--- src/rtl/answer_entry.sv ---
// rtl/answer_entry.sv - keypad answer entry buffer feeding the checker; ENTRY_TIMEOUT_EN adds idle discard
module answer_entry #(
    parameter int DIGITS = 6
`ifdef ENTRY_TIMEOUT_EN
    ,
    parameter int TIMEOUT_CYC = 50000000
`endif
) (
    input  logic                  CLK,
    input  logic                  RST,
    input  logic                  round_start,
    input  logic                  key_valid,
    input  logic [4:0]            key_code,
    output logic [4*DIGITS-1:0]   check_out,
    output logic [4*DIGITS-1:0]   entry_disp,
    output logic [2:0]            digit_cnt,
    output logic                  submit_pulse,
    output logic                  key_err
);
    localparam int W = 4 * DIGITS;
    localparam logic [2:0] MAX_CNT = 3'(DIGITS);

    typedef enum logic [1:0] {IDLE, ENTRY, SUBMIT} state_t;

    state_t         state_q, state_n;
    logic [W-1:0]   entry_q, entry_n;
    logic [W-1:0]   chk_q, chk_n;
    logic [2:0]     cnt_q, cnt_n;
    logic           submit_n, err_n;

`ifdef ENTRY_TIMEOUT_EN
    localparam logic [25:0] IDLE_LAST = 26'(TIMEOUT_CYC - 1);
    logic [25:0] idle_q, idle_n;
`endif

    always_ff @(posedge CLK) begin
        if (RST) begin
            state_q      <= IDLE;
            entry_q      <= '0;
            chk_q        <= '0;
            cnt_q        <= '0;
            submit_pulse <= 1'b0;
            key_err      <= 1'b0;
`ifdef ENTRY_TIMEOUT_EN
            idle_q       <= '0;
`endif
        end else begin
            state_q      <= state_n;
            entry_q      <= entry_n;
            chk_q        <= chk_n;
            cnt_q        <= cnt_n;
            submit_pulse <= submit_n;
            key_err      <= err_n;
`ifdef ENTRY_TIMEOUT_EN
            idle_q       <= idle_n;
`endif
        end
    end

    always_comb begin
        state_n  = state_q;
        entry_n  = entry_q;
        chk_n    = chk_q;
        cnt_n    = cnt_q;
        submit_n = 1'b0;
        err_n    = 1'b0;
        if (round_start) begin
            state_n = IDLE;
            entry_n = '0;
            chk_n   = '0;
            cnt_n   = '0;
        end else if (key_valid) begin
            case (key_code)
                5'h00, 5'h01, 5'h02, 5'h03, 5'h04,
                5'h05, 5'h06, 5'h07, 5'h08, 5'h09: begin
                    if (cnt_q == MAX_CNT) begin
                        err_n = 1'b1;
                    end else begin
                        if (state_q == SUBMIT) begin
                            entry_n = {{(W-4){1'b0}}, key_code[3:0]};
                            cnt_n   = 3'd1;
                        end else begin
                            entry_n = {entry_q[W-5:0], key_code[3:0]};
                            cnt_n   = cnt_q + 3'd1;
                        end
                        state_n = ENTRY;
                    end
                end
                5'h0A: begin
                    state_n = IDLE;
                    entry_n = '0;
                    chk_n   = '0;
                    cnt_n   = '0;
                end
                5'h0B: begin
                    if (cnt_q == 3'd0) begin
                        err_n = 1'b1;
                    end else begin
                        entry_n = entry_q >> 4;
                        cnt_n   = cnt_q - 3'd1;
                        if (cnt_q == 3'd1)
                            state_n = (chk_q == '0) ? IDLE : SUBMIT;
                    end
                end
                5'h0C: begin
                    // an all-zero answer would read as "no answer" at the checker
                    if (cnt_q == 3'd0 || entry_q == '0) begin
                        err_n = 1'b1;
                    end else begin
                        chk_n    = entry_q;
                        submit_n = 1'b1;
                        entry_n  = '0;
                        cnt_n    = '0;
                        state_n  = SUBMIT;
                    end
                end
                default: err_n = 1'b1;
            endcase
        end
`ifdef ENTRY_TIMEOUT_EN
        else if (cnt_q != 3'd0 && idle_q == IDLE_LAST) begin
            entry_n = '0;
            cnt_n   = '0;
            state_n = (chk_q == '0) ? IDLE : SUBMIT;
        end
`endif
    end

`ifdef ENTRY_TIMEOUT_EN
    always_comb begin
        idle_n = idle_q + 26'd1;
        if (round_start || key_valid || cnt_q == 3'd0 || idle_q == IDLE_LAST)
            idle_n = '0;
    end
`endif

    assign check_out  = chk_q;
    assign entry_disp = entry_q;
    assign digit_cnt  = cnt_q;
endmodule

--- config.mk ---
export PLATFORM = asap7
export DESIGN_NAME = answer_entry
export DESIGN_NICKNAME = d
export VERILOG_FILES = /design/src/rtl/answer_entry.sv
export SDC_FILE = /design/constraint.sdc
export NUM_CORES = 1
export LEC_CHECK = 0
export BUFFER_PORTS_ARGS = -buffer_cell BUFx2_ASAP7_75t_R
export CAP_MARGIN = 10
export CORE_MARGIN = 1
export CORE_UTILIZATION = 44
export CORNER = TC
export DETAILED_ROUTE_END_ITERATION = 8
export GPL_TIMING_DRIVEN = 0
export PLACE_DENSITY = 0.72
export RECOVER_POWER = 25
export SLEW_MARGIN = 40
export SYNTH_ARGS = -nofsm -noshare
export SYNTH_HDL_FRONTEND = slang
export SYNTH_SLANG_ARGS = --single-unit
--- constraint.sdc ---
# times in ps, capacitances in fF
create_clock -name CLK -period 515 [get_ports CLK]
set_input_delay 51.5 -clock CLK [delete_from_list [all_inputs] [get_ports CLK]]
set_output_delay 51.5 -clock CLK [all_outputs]
set_load 2 [all_outputs]
==> results of run 1 <==
## through the flow
stage | hold slack [ps] | std cells | setup WS, ps
after floorplan | 53.6 | 374 | 218
after global placement | 59.1 | 505 | 190
after detailed placement | 60.3 | 505 | 190
final | 6.03 | 513 | 185
after global routing | 4.15 | 513 | 174
after CTS | 5.72 | 513 | 190
## where the power goes
part	total (W)	leakage (nW)	switching [W]	internal [W]
registers	0.000130	12.1	0.00000194	0.000128
clock network	0.0000759	1.28	0.0000442	0.0000317
logic	0.0000347	36.5	0.0000203	0.0000144
total	0.000240	49.9	0.0000665	0.000174
## registers in the layout (all words and copies together), names as in the netlist
signal        flops
submit_pulse      1
entry_disp       24
digit_cnt         3
check_out        24
key_err           1
state_q           2
## cell usage after synthesis (2+ instances only)
library cell,n
OA21x2,3
AO221x1,2
INVx1,58
BUFx3,2
OR2x2,4
AOI21x1,28
OA211x2,22
AO32x1,18
OR3x1,30
OR4x1,6
AOI211x1,2
AND4x1,16
NAND2x1,59
AO21x1,5
OAI21x1,4
AND2x2,4
AOI22x1,2
BUFx2,20
BUFx6f,4
DFFHQNx1,55
NOR2x1,7
AND5x1,5
AND3x1,9
INVx2,5
## critical path: stages (launching register included)
cell and delay (ps):
DFFHQNx1 77, AND4x1 32, NAND2x1 14, OA33x2 32
AND4x1 39, BUFx2 36, BUFx2 47, NAND2x1 17
AOI21x1 13
## cells by family (layout without fill, tap and decap cells)
| kind of cell | after synthesis | count (layout) | synth area share (%) |
|---|---|---|---|
| compound gates | 88 | 88 | 23.2 |
| flops | 55 | 55 | 36.0 |
| simple gates | 141 | 141 | 28.8 |
| buf+inv | 90 | 157 | 11.9 |
## metal layers
metal	up-vias	wire length (µm)	GRT usage [%]
M6	0	0	0
M5	0	33	2.27
M4	44	107	1.74
M2	1965	403	20.6
M7	-	0	0
M1	1422	-	-
M3	280	521	17.6
## path summary, 6_finish.rpt
path / startpoint / end / slack [ps] / depth (start not counted)
setup / recovery: entry_disp[16]$_SDFFE_PP0P_ / check_out[8]$_SDFFE_PP0P_ / 185 / 8
hold / removal: key_valid / submit_pulse$_SDFF_PP0_ / 6 / 2
setup reg to reg: entry_disp[16]$_SDFFE_PP0P_ / check_out[8]$_SDFFE_PP0P_ / 185 / 8
hold reg to reg: state_q[1]$_SDFFE_PP0P_ / state_q[1]$_SDFFE_PP0P_ / 61 / 1
## cell type report
| cell class | count | area, µm² |
|---|---|---|
| fill | 536 | 45.0 |
| multi-input combinational | 229 | 23.2 |
| sequential | 55 | 16.0 |
| timing repair buffer | 59 | 4.30 |
| inverter | 63 | 2.83 |
| buffer | 27 | 2.48 |
| tap | 72 | 2.10 |
| clock buffer | 6 | 0.802 |
| clock inverter | 2 | 0.394 |
==> qor.yml, run 1 <==
routing:
  drt_wl_total_mm: 1.07
  vias: 3711
  ant_nets: 0
  dr.first_iter.drc_count: 115
  drc: 0
  vias_per_cell: 7.23
  drt-pass1-iter-count: 4
  wl_per_cell_um: 2.08
sta:
  fin_skew_ps: 8.65
  clock.fmax_ghz: 3.03
  min_period_over_period_pct: 64.0
  maxSlewViolCount: 0
  post-route-min-period_ps: 330
  tightest_slew_ps: 78.1
  setup_viol: 0
  setup_tns_ps: 0
  rsz0062_at_grt: "no"
  hold_viol_final: 0
  slew_headroom_pct: 75.6
synth:
  synth_top_flop_cell: "DFFHQNx1"
  synthArstFlopShare_pct: 0
  synth_seq_area_share_pct: 36.0
  synth_seq_cells: 55
  syn_avg_cell_area_um2: 0.119
  synth_top_area_cell: "DFFHQNx1"
  synth_cell_types: 28
  synth_area_um2: 44.5
  ys_top_cells_by_area: "DFFHQNx1, NAND2x1, AOI21x1, OR3x1, OA211x2"
  synth_nets: 383
  synth_cells: 374
  yosys.area.top_type_share_pct: 36.0
  yosysWarnings: 1
clock_network:
  clk_pin_slew_worst_paths_ps: 58
  cts.sinks: 55
  h-tree-depth: 2
  cts_hold_buffers: 0
  clock_path_buffers: 2
  ctsResizeCount: 0
  cts_setup_buffers: 0
  cts_tree: "built"
  cts-root-buf: "BUFx2"
  cts_buffers: 5
  insertion_delay_ps: 64
floorplanning:
  die-area_um2: 145
  initial_utilization_pct: 45.9
  floorplan.rows: 36
  die_width_um: 12.1
  io_pins: 62
  dieHeight_um: 12.1
  core_area_um2: 97.1
grt:
  grt_pass1_wl_mm: 1.67
  grt_max_degree: 19
  grt_overflow: 0
  grt_pass1_vias: 3344
  track_usage_pct: 8.72
placed_design:
  detailed_place_hpwl_um: 827
  placed_cell_area_um2: 50.9
  io_buffers: 59
  gp_congestion: 0.589
worst_hold_path:
  hp-class: "input pin to register"
setup_path:
  crit_fanout: 10
  start_kind: "register"
  crit_path_end_kind: "register"
  crit_arrival_ps: 375
  worst-setup-path-type: "register to register"
  cp.required_ps: 561
final_layout:
  antenna_cells: 0
  final_cell_mix: "BUFx2, NAND2x1, INVx1"
  layout_commonest_cell: "BUFx2"
  syn_to_final_growth_pct: 17.1
  nNetsFinal: 449
  drive_above_1_share_pct: 30.2
  fin_area_um2: 52.1
  fin_util_pct: 53.7
pwr:
  power_density_nw_per_um2: 4610
  peakVddDrop_v: 0.00241
  p_total_w: 0.000240
  power_leakage_nw: 49.9
run_status:
  outcome: "completed"
job:
  cap_violations: 0
No activity file was read; power rests on OpenSTA's default activity.
==> inputs of run 2 (changes only) <==
Settings changed: PLACE_DENSITY 0.72 to 0.74.
Clock period 515 ps to 280 ps, I/O delays scaled along.
==> qor.yml, run 2 (synthesis gave the netlist of run 1 again) <==
clock_network:
  h-tree-depth: 2
  cts.sinks: 55
  cts-root-buf: "BUFx2"
  cts_buffers: 5
  clock_path_buffers: 2
  insertion_delay_ps: 62
  cts_tree: "built"
  clk_pin_slew_worst_paths_ps: 52
grt:
  grt_use_m4_pct: 2.28
  grt.busiest_layer: "M2"
  grt_pass1_wl_mm: 1.85
  grt_overflow: 0
  track_usage_pct: 9.72
  grt_pass1_vias: 3675
  grt_max_degree: 18
  use_m3_pct: 20.7
  use_m2_pct: 21.1
final_layout:
  drive_above_1_share_pct: 42.6
  syn_to_final_growth_pct: 31.1
  layout_commonest_cell: "BUFx2"
  antenna_cells: 0
  final_cell_mix: "BUFx2, INVx1, DFFHQNx1"
  nNetsFinal: 485
floorplanning:
  core_area_um2: 97.1
  die_width_um: 12.1
  dieHeight_um: 12.1
  io_pins: 62
  die-area_um2: 145
  floorplan.rows: 36
  initial_utilization_pct: 45.9
sta:
  hold_viol_final: 0
  maxSlewViolCount: 0
  rsz0062_at_grt: "yes"
  min_period_over_period_pct: 107
  post-route-min-period_ps: 300
  slew_headroom_pct: 75.2
  tightest_slew_ps: 79.3
  setup_tns_ps: -678
  clock.fmax_ghz: 3.33
  setup_viol: 50
  fin_ws_ps: -20.4
  fin_skew_ps: 6.17
routing:
  vias: 3979
  drt-pass1-iter-count: 4
  wl_m3_um: 600
  wl_m2_um: 409
  wl_per_cell_um: 2.15
  wl_m4_um: 133
  vias_per_cell: 7.25
  dr.first_iter.drc_count: 79
  drc: 0
  ant_nets: 0
  drt_wl_total_mm: 1.18
setup_path:
  cp_slowest_cell: "DFFHQNx1"
  cpPeakStageDelay_ps: 71
  crit_path_end_kind: "register"
  cp_common_cell: "AND4x1"
  start_kind: "register"
  worst-setup-path-type: "register to register"
  cp_cell_sequence: "AND4x1 > AND2x2 > AND4x1 > OR4x1 > BUFx6f > BUFx4f > NAND2x1 > AOI21x1"
  crit_fanout: 10
  cp.required_ps: 326
  crit_arrival_ps: 346
  regToRegStartpoint: "entry_disp[15]$_SDFFE_PP0P_"
  startpoint: "entry_disp[15]$_SDFFE_PP0P_"
worst_hold_path:
  min_from: "key_code[2]"
  hp-class: "input pin to register"
run_status:
  outcome: "complete, but fails checks"
  violations: "negative setup slack"
job:
  cap_violations: 0
placed_design:
  io_buffers: 59
  place_ws_ps: -30.9
  gp_congestion: 0.590
  detailed_place_hpwl_um: 838
pwr:
  power_density_nw_per_um2: 7260
  peakVddDrop_v: 0.00324
  power_leakage_nw: 63.2
[run 2: cell types whose count changed in the layout (fill, tap and decap cells not counted), sizes merged]
cell     before  now
INV          64   65
BUF          92  128
CKINVDC       1    0
[run 2: worst paths after layout]
path                                      end  depth (start not counted)  slack (ps)
hold / removal     entry_disp[2]$_SDFFE_PP0P_                          3          10
hold reg to reg       state_q[1]$_SDFFE_PP0P_                          1          59
setup reg to reg  entry_disp[22]$_SDFFE_PP0P_                          8         -20
setup / recovery  entry_disp[22]$_SDFFE_PP0P_                          8         -20
[run 2: what timing repair did]
action,in CTS,in global routing
pin swaps,27,14
gates resized for setup,54,9
hold endpoints to repair,3,0
hold buffers,3,0
setup endpoints to repair,51,51
cloned,7,0
setup buffers,19,8
[run 2: cell type report]
cell class	instances	area, µm²
fill	507	38.7
multi-input combinational	229	25.1
sequential	55	16.0
timing repair buffer	95	8.14
buffer	27	3.48
inverter	63	2.83
tap	72	2.10
clock buffer	6	0.481
clock inverter	2	0.190
[run 2: worst max-delay path: cells and delay by family (launching register included)]
kind	cells	cell delay, ps
and+or+nand+nor	5	141
DFF	1	71
buffers and inverters	2	55
AOI/OAI and AO/OA	1	12
[run 2: through the flow]
step / area, µm² / power (W) / std cells / hold WS [ps] / utilization, %
finish: 58.4 / 0.000424 / 549 / 10.1 / 60.1
floorplan: 45.2 / 0.000302 / 374 / 30.1 / -
detailed placement: 51.6 / 0.000316 / 505 / 58.0 / 53.1
global placement: 51.6 / 0.000315 / 505 / 57.4 / 53.1
CTS: 57.3 / 0.000421 / 542 / 6.30 / 59.0
global route: 58.4 / 0.000432 / 549 / 9.41 / 60.1
[run 2: routing by layer]
layer / share of wire (%) / vias up
M7: 0 / -
M3: 51 / 311
M2: 35 / 2117
M6: 0 / 0
M1: - / 1494
M5: 3.2 / 0
M4: 11 / 57
[run 2: report_power, final]
group / total (W) / switching (W) / internal [W]
logic: 0.0000779 / 0.0000433 / 0.0000345
clock network: 0.000108 / 0.0000793 / 0.0000291
registers: 0.000238 / 0.00000264 / 0.000235
total: 0.000424 / 0.000125 / 0.000299
==> inputs of run 3 (changes only) <==
Settings changed: CORE_ASPECT_RATIO from default to 1.4.
==> qor.yml, run 3 (synthesis gave the netlist of run 1 again) <==
routing:
  wl_m4_um: 128
  drt-pass1-iter-count: 3
  drc: 0
  vias: 3816
  wl_m2_um: 357
  dr.first_iter.drc_count: 144
  wl_m3_um: 593
  vias_per_cell: 6.89
  drt_wl_total_mm: 1.12
  ant_nets: 0
  wl_per_cell_um: 2.02
job:
  cap_violations: 0
grt:
  grt_overflow: 0
  grt_pass1_vias: 3424
  track_usage_pct: 8.94
  grt_max_degree: 17
  grt_pass1_wl_mm: 1.67
clock_network:
  clock_path_buffers: 2
  cts-root-buf: "BUFx4"
  h-tree-depth: 2
  cts_tree: "built"
  cts.sinks: 55
  clk_pin_slew_worst_paths_ps: 31
  cts_buffers: 5
  insertion_delay_ps: 60
placed_design:
  place_inst: 519
  gp_congestion: 0.557
  detailed_place_hpwl_um: 812
  io_buffers: 59
  place_ws_ps: -31.8
setup_path:
  worst-setup-path-type: "register to register"
  start_kind: "register"
  crit_fanout: 6
  crit_arrival_ps: 359
  cp.required_ps: 338
  crit_path_end_kind: "register"
sta:
  fin_skew_ps: 4.26
  tightest_slew_ps: 71.2
  clock.fmax_ghz: 3.32
  slew_headroom_pct: 77.8
  fin_ws_ps: -21.3
  rsz0062_at_grt: "yes"
  setup_viol: 49
  maxSlewViolCount: 0
  hold_viol_final: 0
  post-route-min-period_ps: 301
  min_period_over_period_pct: 108
floorplanning:
  floorplan.rows: 43
  die-area_um2: 146
  io_pins: 62
  die_width_um: 10.5
  core_area_um2: 97.8
  initial_utilization_pct: 45.5
  dieHeight_um: 13.9
final_layout:
  nNetsFinal: 476
  fillerInstances: 534
  regArea_um2: 16.0
  final_cell_mix: "BUFx2, INVx1, DFFHQNx1"
  layoutNonFillerInstCount: 554
  multiInputGateArea_um2: 24.9
  antenna_cells: 0
  drive_above_1_share_pct: 40.6
  syn_to_final_growth_pct: 30.4
  layout_commonest_cell: "BUFx2"
run_status:
  violations: "negative setup slack"
  outcome: "complete, but fails checks"
pwr:
  power_leakage_nw: 61.4
  power_density_nw_per_um2: 8200
  peakVddDrop_v: 0.00368
  p_total_w: 0.000476
worst_hold_path:
  hp-class: "input pin to register"
==> run 3: per-stage QoR <==
stage / area (µm²) / utilization, % / hold WS [ps] / setup TNS (ps)
3_3_place_gp: 52.0 / 53.2 / 57.0 / -1100
5_1_grt: 58.0 / 59.3 / 3.91 / -860
4_1_cts: 55.5 / 56.8 / 5.39 / -400
6_report: 58.0 / 59.3 / 5.65 / -583
2_1_floorplan: 45.2 / - / 30.1 / -349
3_5_place_dp: 52.0 / 53.2 / 57.2 / -1184
==> run 3: area by class of cell <==
class | count | share of cell area (%)
Buffer | 27 | 5.90
Clock buffer | 8 | 2.11
Inverter | 63 | 4.87
Multi-Input combinational cell | 229 | 42.9
Sequential cell | 55 | 27.6
Tap cell | 86 | 4.32
Timing Repair Buffer | 86 | 12.3
==> run 3: worst max-delay path: stages, from the launching register on <==
cell and delay, ps:
DFFHQNx1 67, AND4x1 43, AND2x2 25, AND4x1 36
OR4x1 27, BUFx6f 26, BUFx6f 27, NAND2x2 9
OA211x2 36
==> run 3: worst paths after layout <==
path	start	end	slack, ps	depth (start not counted)
hold reg to reg	state_q[1]$_SDFFE_PP0P_	state_q[1]$_SDFFE_PP0P_	60	1
setup / recovery	entry_disp[17]$_SDFFE_PP0P_	entry_disp[12]$_SDFFE_PP0P_	-21	8
setup reg to reg	entry_disp[17]$_SDFFE_PP0P_	entry_disp[12]$_SDFFE_PP0P_	-21	8
hold / removal	key_valid	submit_pulse$_SDFF_PP0_	6	3
==> run 3: layer usage <==
layer / track usage [%] / share of wire (%)
M2: 18.8 / 32
M3: 19.4 / 53
M4: 1.89 / 11
M5: 3.11 / 3.5
M6: 0 / 0
M7: 0 / 0
==> run 3: what timing repair did <==
item                                    CTS  global route
hold buffers                              1             0
pin swaps                                 3            15
gates cloned                              3             4
endpoints found under the hold margin     1             0
endpoints found under the setup margin   51            51
resized for setup                        21            31
setup buffers                            14             5
==> run 3: where the power goes <==
group,switching (W),total [W],internal (W)
Sequential,0.00000281,0.000238,0.000235
Combinational,0.0000422,0.0000755,0.0000333
Clock,0.0000759,0.000162,0.0000865
Total,0.000121,0.000476,0.000355
